<file path="src/rtl/fetch_pkg.sv">
// ---------------------------------------------------------------------------
// fetch_pkg
// Shared types and constants for the instruction fetch sequencer.
//   fetch_state_t : sequencer FSM states
//   addr_t        : instruction word address (64-word memory)
//   instr_t       : instruction word
//   NOP_WORD      : encoding squashed when FETCH_NOP_SQUASH_EN is defined
// ---------------------------------------------------------------------------
package fetch_pkg;

  localparam int ADDR_W  = 6;
  localparam int INSTR_W = 32;

  typedef logic [ADDR_W-1:0]  addr_t;
  typedef logic [INSTR_W-1:0] instr_t;

  localparam addr_t  LAST_ADDR = 6'd63;
  localparam instr_t NOP_WORD  = 32'h0007_8000;

  typedef enum logic [1:0] {
    IDLE = 2'd0,
    RUN  = 2'd1,
    STEP = 2'd2,
    DONE = 2'd3
  } fetch_state_t;

endpackage : fetch_pkg

</file>
<file path="src/rtl/fetch_sequencer.sv">
// ---------------------------------------------------------------------------
// fetch_sequencer
// Program counter and fetch controller for the 64-word instruction memory.
// Drives the memory word address, captures the returned word into a
// one-entry buffer and hands it to decode over valid/ready.
//
// Ports
//   clk, reset      : clock (rising edge), asynchronous active-high reset
//   run             : level, fetch continuously while high
//   step            : one-cycle pulse, fetch one word (honoured in IDLE only)
//   branch_valid    : one-cycle redirect request
//   branch_target   : redirect address
//   count           : registered PC, address to instruction memory
//   mem_instr       : combinational memory data for count
//   instr_out       : buffered instruction to decode
//   instr_pc        : address instr_out was fetched from
//   instr_valid     : instr_out holds an unconsumed word
//   instr_ready     : decode accepts (transfer = valid & ready)
//   busy            : state is RUN or STEP
//   done            : state is DONE
//
// Build option
//   FETCH_NOP_SQUASH_EN : fetched NOP_WORD is dropped instead of buffered;
//                         the PC still advances and the LAST_ADDR stop holds.
//
// States
//   IDLE | waiting for run/step; a branch only reloads the PC
//   RUN  | fetching every cycle the buffer can take a word
//   STEP | fetching a single word, then back to IDLE
//   DONE | LAST_ADDR fetched; leaves only on branch or reset
// ---------------------------------------------------------------------------
module fetch_sequencer
  import fetch_pkg::*;
(
  input  logic   clk,
  input  logic   reset,
  input  logic   run,
  input  logic   step,
  input  logic   branch_valid,
  input  addr_t  branch_target,
  output addr_t  count,
  input  instr_t mem_instr,
  output instr_t instr_out,
  output addr_t  instr_pc,
  output logic   instr_valid,
  input  logic   instr_ready,
  output logic   busy,
  output logic   done
);

  fetch_state_t r_state;
  fetch_state_t w_state_nxt;

  addr_t  r_count;
  instr_t r_instr;
  addr_t  r_pc;
  logic   r_valid;

  logic w_active;
  logic w_fetch;
  logic w_xfer;
  logic w_load;
  logic w_at_last;

  assign w_active  = (r_state == RUN) || (r_state == STEP);
  // A fetch needs an empty buffer or one being drained this same cycle;
  // a branch cycle never fetches because count is being redirected.
  assign w_fetch   = w_active && !branch_valid && (!r_valid || instr_ready);
  assign w_xfer    = r_valid && instr_ready;
  assign w_at_last = (r_count == LAST_ADDR);

`ifdef FETCH_NOP_SQUASH_EN
  assign w_load = w_fetch && (mem_instr != NOP_WORD);
`else
  assign w_load = w_fetch;
`endif

  always_ff @(posedge clk or posedge reset) begin
    if (reset) begin
      r_state <= IDLE;
    end else begin
      r_state <= w_state_nxt;
    end
  end

  always_comb begin
    w_state_nxt = r_state;
    unique case (r_state)
      IDLE: begin
        // branch wins over run/step: IDLE only reloads the PC that cycle
        if (!branch_valid) begin
          if (run) begin
            w_state_nxt = RUN;
          end else if (step) begin
            w_state_nxt = STEP;
          end
        end
      end
      RUN: begin
        if (w_fetch && w_at_last) begin
          w_state_nxt = DONE;
        end else if (!run) begin
          w_state_nxt = IDLE;
        end
      end
      STEP: begin
        if (w_fetch) begin
          w_state_nxt = w_at_last ? DONE : IDLE;
        end
      end
      DONE: begin
        if (branch_valid) begin
          w_state_nxt = run ? RUN : IDLE;
        end
      end
      default: w_state_nxt = IDLE;
    endcase
  end

  always_ff @(posedge clk or posedge reset) begin
    if (reset) begin
      r_count <= '0;
      r_instr <= '0;
      r_pc    <= '0;
      r_valid <= 1'b0;
    end else if (branch_valid) begin
      // flush: a same-cycle transfer was already accepted by decode
      r_count <= branch_target;
      r_valid <= 1'b0;
    end else begin
      // PC saturates at LAST_ADDR rather than wrapping
      if (w_fetch && !w_at_last) begin
        r_count <= r_count + 1'b1;
      end
      if (w_load) begin
        r_instr <= mem_instr;
        r_pc    <= r_count;
        r_valid <= 1'b1;
      end else if (w_xfer) begin
        r_valid <= 1'b0;
      end
    end
  end

  assign count       = r_count;
  assign instr_out   = r_instr;
  assign instr_pc    = r_pc;
  assign instr_valid = r_valid;
  assign busy        = w_active;
  assign done        = (r_state == DONE);

endmodule : fetch_sequencer

</file>
<file path="config.mk">
export PLATFORM = ihp-sg13g2
export DESIGN_NAME = fetch_sequencer
export DESIGN_NICKNAME = d
export VERILOG_FILES = /design/src/rtl/fetch_pkg.sv /design/src/rtl/fetch_sequencer.sv
export SDC_FILE = /design/constraint.sdc
export NUM_CORES = 1
export LEC_CHECK = 0
export BUFFER_PORTS_ARGS = -buffer_cell sg13g2_buf_2
export CAP_MARGIN = 5
export CORE_ASPECT_RATIO = 0.8
export CORE_MARGIN = 30
export CORE_UTILIZATION = 52
export DETAILED_ROUTE_END_ITERATION = 8
export PLACE_DENSITY = 0.86
export SLEW_MARGIN = 20
export SYNTH_ARGS = -nofsm -noshare
export SYNTH_HDL_FRONTEND = slang
export SYNTH_SLANG_ARGS = --single-unit
</file>
<file path="constraint.sdc">
create_clock -name clk -period 2.55 [get_ports clk]
set_clock_uncertainty 0.1 [all_clocks]
set_input_delay 0.1275 -clock clk [delete_from_list [all_inputs] [get_ports clk]]
set_output_delay 0.1275 -clock clk [all_outputs]
set_load 0.005 [all_outputs]
</file>
# Yosys cells after proc, flatten, opt, wreduce, memory -nomap -nowiden
# Index checks and enable logic that the tools add are counted.
dict set report classes {
  n_addsub 1
  eq_ne 9
  muxes 15
  bitwise_logic 1
  reduce_logical 15
}
# op n
set op_table {}
lappend op_table {{$mux W2} 8}
lappend op_table {{$mux W6} 2}
lappend op_table {{$pmux W2 S4} 1}
lappend op_table {{$add A6 B1 Y6 const B} 1}
lappend op_table {{$eq A6 B6 Y1 const B} 1}
lappend op_table {{$ne A2 B2 Y1 const B} 3}
lappend op_table {{$logic_and A1 B1 Y1} 5}
lappend op_table {{$reduce_and A5 Y1} 1}
lappend op_table {{$eq A2 B2 Y1 const B} 2}
lappend op_table {{$mux W1} 4}
lappend op_table {{$logic_not A1 Y1} 3}
lappend op_table {{$ne A3 B2 Y1 const B} 1}
lappend op_table {{$ne A3 B3 Y1 const B} 1}
lappend op_table {{$reduce_bool A3 Y1} 1}
lappend op_table {{$eq A2 B1 Y1 const B} 1}
lappend op_table {{$logic_not A2 Y1} 1}
lappend op_table {{$logic_or A1 B1 Y1} 2}
lappend op_table {{$reduce_and A2 Y1} 1}
lappend op_table {{$reduce_bool A2 Y1} 1}
lappend op_table {{$not A1 Y1} 1}
dict set report totals {
  register_bits 47
  in_bits 44
  wordCells 46
}

# Longest topological paths before layout
# Gate-level depths: netlist (run 1).
dict set report logic_depth {
  ltp_word 7
  mapped_depth 6
  ltp_nobuf 5
}

# Worst setup path before layout (run 1)
# OpenSTA, ideal clock, no wires.
dict set report synth_path {
  path_type {flip-flop to flip-flop}
  from {register r_state[1]}
  to {register r_count[4], in the netlist count[4]}
  setup_ns 0.126
  arrival_ns 0.940
  slack_ns 1.384
  stages_incl_launch_ff 6
  path_buffers 0
  period_less_slack_ns 1.166
  cell_sequence {dfrbpq_1 > xnor2_1 > nor4_1 > nand3_1 > o21ai_1 > o21ai_1}
}
dict set report synth_via {
  elab_chain_cells 6
  elab_cells_between_ends 7
  classes_between {eq/ne: 2; reduce/logical: 5}
}
# item line_no
set synth_lines {}
lappend synth_lines {{from (decl)} fetch_sequencer.sv:51} ;# fetch_state_t r_state;
lappend synth_lines {{from (signal assigned)} fetch_sequencer.sv:82} ;# r_state <= w_state_nxt;
lappend synth_lines {{$eq A2 B1 Y1 / $eq A2 B2 Y1 (equally long branches)} fetch_sequencer.sv:65} ;# assign w_active = (r_state == RUN) || (r_state == STEP);
lappend synth_lines {{$logic_or A1 B1 Y1 (*)} fetch_sequencer.sv:65}
lappend synth_lines {{$logic_and A1 B1 Y1 (*) (2 in a row)} fetch_sequencer.sv:68} ;# assign w_fetch = w_active && !branch_valid && (!r_valid || instr_ready);
lappend synth_lines {{$logic_and A1 B1 Y1 (*)} fetch_sequencer.sv:132} ;# if (w_fetch && !w_at_last) begin
lappend synth_lines {{$reduce_bool A2 Y1 (no line) (*)} --}
lappend synth_lines {{to (signal assigned)} fetch_sequencer.sv:128} ;# r_count <= branch_target;
lappend synth_lines {{to (signal assigned)} fetch_sequencer.sv:133} ;# r_count <= r_count + 1'b1;
lappend synth_lines {{to (decl)} fetch_sequencer.sv:54} ;# addr_t r_count;
# Mark *: on every way between the ends. The rest lies on a longest branch, timed or not.
# A chain may end at the register's enable or synchronous reset.

# Worst setup path in the final report (run 1)
dict set report layout_path {
  from {register r_state[1]}
  to {register r_instr[20], in the netlist instr_out[20]}
}
dict set report layout_via {
  elab_chain_cells 5
  elab_cells_between_ends 6
  classes_between {eq/ne: 2; reduce/logical: 4}
}
# item line_no
set layout_lines {}
lappend layout_lines {{$eq A2 B1 Y1 / $eq A2 B2 Y1 (equally long branches)} fetch_sequencer.sv:65}
lappend layout_lines {{$logic_or A1 B1 Y1 (*)} fetch_sequencer.sv:65}
lappend layout_lines {{$logic_and A1 B1 Y1 (*) (2 in a row)} fetch_sequencer.sv:68}
lappend layout_lines {{$reduce_and A2 Y1 (no line) (*)} --}
lappend layout_lines {{to (signal assigned)} fetch_sequencer.sv:136} ;# r_instr <= mem_instr;
lappend layout_lines {{to (decl)} fetch_sequencer.sv:55} ;# instr_t r_instr;
# Marks and branches as above.

==> results.yml, run 1 <==
run_status:
  status: "completed"
cts:
  clock_latency_ns: 0.23
  cts-root-buf: "sg13g2_buf_4"
  h-tree-depth: 3
  tritoncts: "built"
  clk_transition_reported_paths_ns: 0.04
  cts_buffer_depth: 2
  cts_bufs_inserted: 9
  cts_post_setup_buffers_inserted: 0
  clock-sinks: 47
timing:
  maxSlewHeadroom_pct: 86.85
  fin_tns_setup_ns: 0
  fanout_violations: 0
  worst_slew_pin_slew_ns: 0.3297
  finalHoldViolCount: 0
  fmax_ghz: 0.6197
  final.period_utilization_pct: 63.28
  setup_repair_after_global_routing_missed_its_margin: "no"
  timing.final.setup_violations: 0
  drv_slew: 0
  final_period_minus_worst_setup_slack_ns: 1.614
hold_path:
  hold_depth: 3
  hold_class: "primary input to flip-flop"
  timing.hold.worst.start: "instr_ready"
  worst_hold_path.endpoint: "instr_valid"
worst_setup_path:
  worst-r2r-cell-count: 6
  critPathArrivalTime_ns: 1.62
  timing.setup.critical_path_class: "flip-flop to flip-flop"
  critical_path.top_delay_family: "buffers and inverters"
  worst_ep_required_time_ns: 2.56
  critPathSlowestCell: "sg13g2_dfrbpq_1"
  crit_fanout: 8
  path_cells: "xnor2_1, nor3_2, buf_1, buf_2, buf_1, mux2_1"
  regToRegStartpoint: "r_state[1]"
  timing.critical_path.from: "r_state[1]"
  crit-reg2reg-capture: "instr_out[20]"
  critical_path.max_stage_delay_ns: 0.25
  cpMostUsedCell: "sg13g2_buf_1"
  cp_num_buf_inv: 3
  end_kind: "flip-flop"
  timing.reg2reg.setup_slack_ns: 0.94
  startpoint_type: "flip-flop"
route:
  detail_route.drc_violations: 0
  route.layer.metal2.wl_mm: 5.386
  wl_per_instance_microns: 32.01
  route.metal4.wl_microns: 82
  detail_route.wirelength_mm: 9.603
  drt.antenna.violating_nets: 0
  metal3_length_mm: 4.130
  drtIter0Drc: 122
  drtPass1Iterations: 4
  vias: 1695
  route.detailed.vias_per_inst: 5.650
floorplanning:
  site_row_count: 19
  top_level_i_o_count: 91
  die_w_microns: 153.2
  design.die.area_sq_um: 20620
  core_area_sq_um: 6653
  die_height_microns: 134.6
  num_tap_cells: 0
  initial_utilization_pct: 54.32
yosys:
  postSynthNetCount: 198
  synth_cells: 154
  synth_seq_cells: 47
  yosysSeqAreaShare_pct: 63.71
  synth_area_sq_um: 3614
  synth_area_per_cell_sq_um: 23.47
  dominantRegCellSynth: "sg13g2_dfrbpq_1"
  synth.lib_cells_used.distinct: 22
  number_of_synthesis_warnings: 1
power_and_ir_drop:
  total_power_uw: 2748
  internal-power_uw: 2122
  share_seq_of_total_power_pct: 57.9
  switchingPower_uw: 625.8
  cell_area_power_density_nw_per_um2: 524.2
  power.clock.fraction_pct: 10.4
  cellLeakagePower_uw: 0.1383
  ir_drop_v: 0.005744
  p_sw_share_pct: 22.77
  comb_power_share_pct: 31.8
grt:
  track_usage_pct: 6.327
  grt_first_pass_wirelength_mm: 13.70
  via_count_of_the_first_global_routing_pass: 1759
  grt_overflow: 0
  grt_max_degree: 9
  grt_antenna_before_repair: 0
finish:
  area_delta_synth_final_pct: 45.03
  most-common-layout-cells: "sg13g2_buf_2 (92), sg13g2_dfrbpq_1 (47), sg13g2_mux2_1 (38), sg13g2_dlygate4sd3_1 (38), sg13g2_buf_1 (14)"
  antennaDiodeCount: 0
  final_common_cell: "sg13g2_buf_2"
  fin_nets: 345
  post-route-cell-area_sq_um: 5242
  share_of_layout_cells_above_drive_strength_1_pct: 34.00
placed_design:
  placement.io_buffers: 90
  gpl.final_weighted_congestion: 0.5712
  cell_area_after_placement_sq_um: 4485
  dp_hpwl_mm: 7.056
run:
  max-cap-violations: 0
==> how the worst max path moves through the flow <==
stage | end | slack, ns | depth (start not counted)
after CTS | instr_out[20] | 0.93 | 6
after floorplan | count[0] | 1.29 | 1
after global placement | instr_out[3] | 1.05 | 6
final | instr_out[20] | 0.94 | 6
after detailed placement | instr_out[20] | 0.95 | 6
after global routing | instr_out[15] | 0.83 | 6
==> logic make-up (layout without fill, tap and decap cells) <==
kind of cell,count (synthesis),in the layout,synth area share [%]
muxes,38,38,19.08
xor gates and xnor gates,2,2,0.8032
DFF,47,47,63.71
AOI/OAI and AO/OA,23,23,6.072
buffers and inverters,13,159,2.560
and+or+nand+nor,31,31,7.781
==> cell type report <==
type | count | area (sq um)
fillers | 249 | 1412
multi-input cells | 94 | 1219
inverters | 5 | 27.22
repair buffers | 144 | 1557
clock buffers | 9 | 130.6
clock inverters | 1 | 5.443
flip-flops and latches | 47 | 2302
==> tightest hold or removal path, cell delays in order <==
cell             delay [ns]
sg13g2_buf_2           0.06
sg13g2_nand2b_1        0.09
sg13g2_a21oi_1         0.07
==> through the flow <==
step | utilization (%) | instances | setup slack, ns | hold slack [ns]
2_1_floorplan | - | 154 | 1.294 | 0.1231
3_3_place_gp | 67.41 | 252 | 1.052 | 0.1929
3_5_place_dp | 67.41 | 252 | 0.9519 | 0.1911
4_1_cts | 78.54 | 299 | 0.9288 | 0.004752
5_1_grt | 78.78 | 300 | 0.8291 | 0.04226
6_report | 78.78 | 300 | 0.9364 | 0.05324
==> cells in the mapped netlist (3+ instances only) <==
library cell | count | share of area, %
sg13g2_dfrbpq_1 | 47 | 64
sg13g2_nor3_1 | 3 | 0.75
sg13g2_a21oi_1 | 6 | 1.5
sg13g2_mux2_1 | 38 | 19
sg13g2_inv_1 | 5 | 0.75
sg13g2_nor2_1 | 4 | 0.80
sg13g2_nand2_1 | 7 | 1.4
sg13g2_buf_2 | 4 | 1.0
sg13g2_buf_1 | 4 | 0.80
sg13g2_o21ai_1 | 13 | 3.3
sg13g2_nand3_1 | 6 | 1.5
==> sequential cells by signal (all words and copies together) (netlist names) <==
signal       cells
instr_out       32
count            6
instr_pc         6
r_state          2
instr_valid      1
==> repair_timing <==
| item | 4_1_cts | 5_1_grt |
|---|---|---|
| hold buffers | 37 | 1 |
| endpoints found under the hold margin | 37 | 1 |
| resized for setup | 0 | 0 |
==> power groups by stage <==
stage                     registers, uW  logic (uW)  clock network [uW]
final                              1590         873                 284
after global routing               1610         961                 314
after detailed placement           1600         845                   0
after CTS                          1590         887                 287
after global placement             1590         826                   0
after floorplan                    1580         450                   0
==> metal layers <==
layer	share of wire (%)	vias to the layer above	global-route usage, %
Metal1	-	874	-
Metal2	56	797	16.08
Metal3	43	22	9.882
Metal4	0.85	2	0.1563
Metal5	0.052	-	0
(Power assumes the default switching activity.)
==> inputs of run 2 (changes only) <==
--- a/config.mk
+++ b/config.mk
@@ -9,9 +9,9 @@
 export CAP_MARGIN = 5
 export CORE_ASPECT_RATIO = 0.8
 export CORE_MARGIN = 30
-export CORE_UTILIZATION = 52
+export CORE_UTILIZATION = 44
 export DETAILED_ROUTE_END_ITERATION = 8
-export PLACE_DENSITY = 0.86
+export PLACE_DENSITY = 0.78
 export SLEW_MARGIN = 20
 export SYNTH_ARGS = -nofsm -noshare
 export SYNTH_HDL_FRONTEND = slang
==> constraint.sdc (replaced) <==
create_clock -name clk -period 1.4 [get_ports clk]
set_clock_uncertainty 0.1 [all_clocks]
set_input_delay 0.07 -clock clk [delete_from_list [all_inputs] [get_ports clk]]
set_output_delay 0.07 -clock clk [all_outputs]
set_load 0.005 [all_outputs]
==> results.yml, run 2 (synthesis gave the netlist of run 1 again) <==
route:
  detail_route.wirelength_mm: 9.755
  drt.antenna.violating_nets: 0
  route.detailed.vias_per_inst: 5.654
  drtPass1Iterations: 4
  wl_per_instance_microns: 31.88
  detail_route.drc_violations: 0
  vias: 1730
  drtIter0Drc: 54
timing:
  timing.hold.ws_ns: 0.04065
  maxSlewHeadroom_pct: 89.65
  final_period_minus_worst_setup_slack_ns: 1.307
  worst_slew_pin_slew_ns: 0.2595
  fin_tns_setup_ns: 0
  final.period_utilization_pct: 93.34
  fmax_ghz: 0.7653
  fanout_violations: 0
  timing.final.setup_violations: 0
  finalHoldViolCount: 0
  setup_repair_after_global_routing_missed_its_margin: "no"
  drv_slew: 0
grt:
  track_usage_pct: 5.815
  grt_overflow: 0
  via_count_of_the_first_global_routing_pass: 1866
  grt_max_degree: 9
  grt_first_pass_wirelength_mm: 14.03
  grt_antenna_before_repair: 0
cts:
  tritoncts: "built"
  cts_buffer_depth: 2
  clk_transition_reported_paths_ns: 0.05
  cts-root-buf: "sg13g2_buf_4"
  clock-sinks: 47
  cts_bufs_inserted: 9
  cts_post_setup_buffers_inserted: 0
  h-tree-depth: 3
  clock_latency_ns: 0.23
power_and_ir_drop:
  cell_area_power_density_nw_per_um2: 947.3
  total_power_uw: 5079
  ir_drop_v: 0.01504
  comb_power_share_pct: 32.8
  share_seq_of_total_power_pct: 57.1
  switchingPower_uw: 1163
  power.clock.fraction_pct: 10.1
  p_sw_share_pct: 22.90
  cellLeakagePower_uw: 0.2134
  internal-power_uw: 3916
floorplanning:
  die_height_microns: 141.1
  initial_utilization_pct: 45.17
  num_tap_cells: 0
  design.die.area_sq_um: 22760
  top_level_i_o_count: 91
  core_area_sq_um: 8002
  site_row_count: 21
  die_w_microns: 161.3
finish:
  post-route-cell-area_sq_um: 5362
  final_common_cell: "sg13g2_buf_2"
  area_delta_synth_final_pct: 48.34
  share_of_layout_cells_above_drive_strength_1_pct: 35.62
  fin_nets: 351
  flip_flop_count_of_the_largest_register_all_copies_and_words_added: 32
  antennaDiodeCount: 0
  most-common-layout-cells: "sg13g2_buf_2 (93), sg13g2_dfrbpq_1 (47), sg13g2_dlygate4sd3_1 (39)"
worst_setup_path:
  crit_fanout: 8
  timing.setup.critical_path_class: "flip-flop to flip-flop"
  worst_ep_required_time_ns: 1.41
  cpMostUsedCell: "sg13g2_buf_2"
  critPathArrivalTime_ns: 1.32
  critPathSlowestCell: "sg13g2_dfrbpq_1"
  path_cells: "xnor2_1, nor3_2, buf_2, buf_2, mux2_1"
  startpoint_type: "flip-flop"
  end_kind: "flip-flop"
  critical_path.max_stage_delay_ns: 0.23
placed_design:
  cell_area_after_placement_sq_um: 4578
  gpl.final_weighted_congestion: 0.5789
  dp_hpwl_mm: 7.292
  placement.io_buffers: 90
run_status:
  status: "completed"
run:
  max-cap-violations: 0
hold_path:
  hold_class: "primary input to flip-flop"
[run 2: changes by cell type in the layout (fill, tap and decap cells not counted)]
cell and delta:
sg13g2_buf_8 +2, sg13g2_nor4_1 -1, sg13g2_buf_1 -1, sg13g2_buf_2 +1
sg13g2_dlygate4sd3_1 +1, sg13g2_nor4_2 +1, sg13g2_buf_4 +3
[run 2: power groups by stage]
stage               combinational [uW]  clock, uW  sequential (uW)
floorplan                          820          0             2880
global placement                  1570          0             2900
detailed placement                1600          0             2910
CTS                               1680        521             2900
global route                      1810        558             2950
finish                            1670        515             2900
[run 2: cell type report]
cell class / count / area (sq um)
repair buffers: 150 / 1666
multi-input cells: 94 / 1230
fillers: 363 / 2640
flip-flops and latches: 47 / 2302
clock buffers: 9 / 130.6
clock inverters: 1 / 5.443
inverters: 5 / 27.22
[run 2: per-stage QoR]
stage	setup WS (ns)	cells	util, %
floorplan	0.2010	154	-
global placement	0.1552	257	57.21
detailed placement	0.09983	257	57.21
CTS	0.09067	306	66.87
global route	0.01239	306	67.01
finish	0.09325	306	67.01
[run 2: timing repair]
item                                    in CTS  in global routing
endpoints found under the hold margin       39                  0
hold buffers                                39                  0
endpoints found under the setup margin       0                  1
gates resized for setup                      0                  1
[run 2: worst paths after layout]
kind	start	cells past startpoint	slack [ns]	endpoint
worst max-delay path	r_state[1]	5	0.09	instr_out[0]
worst min-delay path	branch_valid	4	0.04	count[5]
worst max register to register	r_state[1]	5	0.09	instr_out[0]
worst min register to register	instr_out[22]	1	0.22	instr_out[22]
max in group asynchronous	reset	4	0.82	instr_out[20]
min in group asynchronous	reset	2	0.09	instr_out[6]
[run 2: worst max-delay path: cells and delay by family (launching register included)]
kind | cells | cell delay [ns]
buffers and inverters | 2 | 0.35
AND/OR/NAND/NOR | 1 | 0.15
XOR/XNOR | 1 | 0.17
multiplexers | 1 | 0.19
flip-flops | 1 | 0.23
[run 2: metal layers]
metal | wire (microns) | up-vias | global-route usage [%] | share of wire, %
Metal3 | 4156 | 25 | 8.810 | 43
Metal1 | - | 889 | - | -
Metal2 | 5505 | 816 | 15.23 | 56
Metal4 | 93 | 0 | 0 | 0.95
Metal5 | 0 | - | 0 | 0
==> inputs of run 3 (changes only) <==
==> constraint.sdc (replaced) <==
create_clock -name clk -period 1.4 [get_ports clk]
set_clock_uncertainty 0.1 [all_clocks]
set_input_delay 0.21 -clock clk [delete_from_list [all_inputs] [get_ports clk]]
set_output_delay 0.21 -clock clk [all_outputs]
set_load 0.005 [all_outputs]
==> results.yml, run 3 (synthesis gave the netlist of run 1 again) <==
floorplanning:
  site_row_count: 21
  num_tap_cells: 0
  initial_utilization_pct: 45.17
  top_level_i_o_count: 91
  core_area_sq_um: 8002
  design.die.area_sq_um: 22760
  die_w_microns: 161.3
  die_height_microns: 141.1
route:
  route.metal4.wl_microns: 64
  detail_route.wirelength_mm: 8.610
  route.layer.metal2.wl_mm: 4.653
  vias: 1492
  route.detailed.vias_per_inst: 5.609
  wl_per_instance_microns: 32.37
  drt.antenna.violating_nets: 0
  metal3_length_mm: 3.892
  drtPass1Iterations: 4
  detail_route.drc_violations: 0
  drtIter0Drc: 54
finish:
  area_delta_synth_final_pct: 29.37
  share_of_layout_cells_above_drive_strength_1_pct: 40.60
  finish.utilization_pct: 58.44
  final_common_cell: "sg13g2_buf_2"
  antennaDiodeCount: 0
  most-common-layout-cells: "sg13g2_buf_2 (97), sg13g2_dfrbpq_1 (47), sg13g2_mux2_1 (38)"
  fin_nets: 311
  flip_flop_count_of_the_largest_register_all_copies_and_words_added: 32
worst_setup_path:
  worst_ep_required_time_ns: 1.41
  critPathArrivalTime_ns: 1.33
  critical_path.max_stage_delay_ns: 0.33
  regToRegStartpoint: "r_state[1]"
  crit-reg2reg-capture: "count[4]"
  crit_fanout: 6
  cp_num_buf_inv: 0
  timing.critical_path.depth: 5
  end_kind: "flip-flop"
  timing.critical_path.from: "r_state[1]"
  timing.setup.critical_path_class: "flip-flop to flip-flop"
  timing.reg2reg.setup_slack_ns: 0.08
  critPathSlowestCell: "sg13g2_nor4_1"
  startpoint_type: "flip-flop"
  path_cells: "xnor2_1, nor4_1, nand3_1, o21ai_1, o21ai_1"
  cpMostUsedCell: "sg13g2_o21ai_1"
  worst-r2r-cell-count: 5
  critical_path.top_delay_family: "simple AND/OR/NAND/NOR gates"
  cp-endpoint: "count[4]"
timing:
  timing.final.setup_violations: 0
  final_period_minus_worst_setup_slack_ns: 1.321
  maxSlewHeadroom_pct: 86.38
  setup_repair_after_global_routing_missed_its_margin: "no"
  finalHoldViolCount: 0
  fmax_ghz: 0.7572
  drv_slew: 0
  fanout_violations: 0
  fin_tns_setup_ns: 0
  worst_slew_pin_slew_ns: 0.3416
  final.period_utilization_pct: 94.34
cts:
  tritoncts: "built"
  clk_transition_reported_paths_ns: 0.04
  cts_buffer_depth: 2
  cts_bufs_inserted: 9
  clock-sinks: 47
  cts-root-buf: "sg13g2_buf_4"
  resized_cells_post_cts: 0
  clock_latency_ns: 0.22
  postCtsHoldBufs: 0
  cts_post_setup_buffers_inserted: 0
  h-tree-depth: 3
grt:
  grt_max_degree: 9
  grt_first_pass_wirelength_mm: 12.41
  track_usage_pct: 5.132
  grt_antenna_before_repair: 0
  grt_overflow: 0
  via_count_of_the_first_global_routing_pass: 1661
placed_design:
  gpl.final_weighted_congestion: 0.5784
  dp_hpwl_mm: 7.259
  placement.io_buffers: 90
run_status:
  status: "completed"
run:
  max-cap-violations: 0
power_and_ir_drop:
  cell_area_power_density_nw_per_um2: 1055
  ir_drop_v: 0.006271
  cellLeakagePower_uw: 0.2377
hold_path:
  hold_class: "primary input to flip-flop"
[run 3: changes by cell type in the layout (fill, tap and decap cells not counted), sizes merged]
cell         delta
dlygate4sd3    -39
buf             -1
[run 3: layout make-up]
| cell class | instances | area (sq um) |
|---|---|---|
| Fill cell | 421 | 3326 |
| Sequential cell | 47 | 2302 |
| Multi-Input combinational cell | 94 | 1219 |
| Timing Repair Buffer | 110 | 990.7 |
| Clock buffer | 9 | 130.6 |
| Inverter | 5 | 27.22 |
| Clock inverter | 1 | 5.443 |
[run 3: per-layer routing]
metal | global-route usage, % | up-vias | part of all wire (%)
Metal5 | 0 | - | 0
Metal4 | 0 | 0 | 0.74
Metal3 | 8.519 | 15 | 45
Metal2 | 12.47 | 670 | 54
Metal1 | - | 807 | -
[run 3: stage by stage]
| stage | cell area, sq um | worst slack (ns) | hold WS (ns) | power [uW] | instances |
|---|---|---|---|---|---|
| after floorplan | 3614 | 0.06100 | 0.2056 | 3697 | 154 |
| after global placement | 4540 | 0.1509 | 0.2081 | 4441 | 256 |
| after detailed placement | 4540 | 0.1014 | 0.2085 | 4483 | 256 |
| after CTS | 4676 | 0.08816 | 0.02914 | 4998 | 266 |
| after global routing | 4676 | 0.0007473 | 0.02823 | 5187 | 266 |
| final | 4676 | 0.07931 | 0.04308 | 4935 | 266 |
[run 3: worst min-delay path by stage]
| stage | startpoint | end | cells past startpoint |
|---|---|---|---|
| floorplan | branch_target[4] | count[4] | 2 |
| global placement | instr_out[7] | instr_out[7] | 1 |
| detailed placement | instr_out[16] | instr_out[16] | 1 |
| CTS | branch_target[4] | count[4] | 3 |
| global route | branch_target[0] | count[0] | 3 |
| finish | branch_target[4] | count[4] | 3 |
[run 3: worst min-delay path, cell delays in order]
cell	delay, ns
sg13g2_buf_2	0.06
sg13g2_nand2_1	0.03
sg13g2_o21ai_1	0.04
[run 3: power breakdown]
group	total, uW	switching, uW	internal (uW)
Clock	508	270	238
Combinational	1540	609	930
Sequential	2890	224	2660
Total	4930	1100	3830
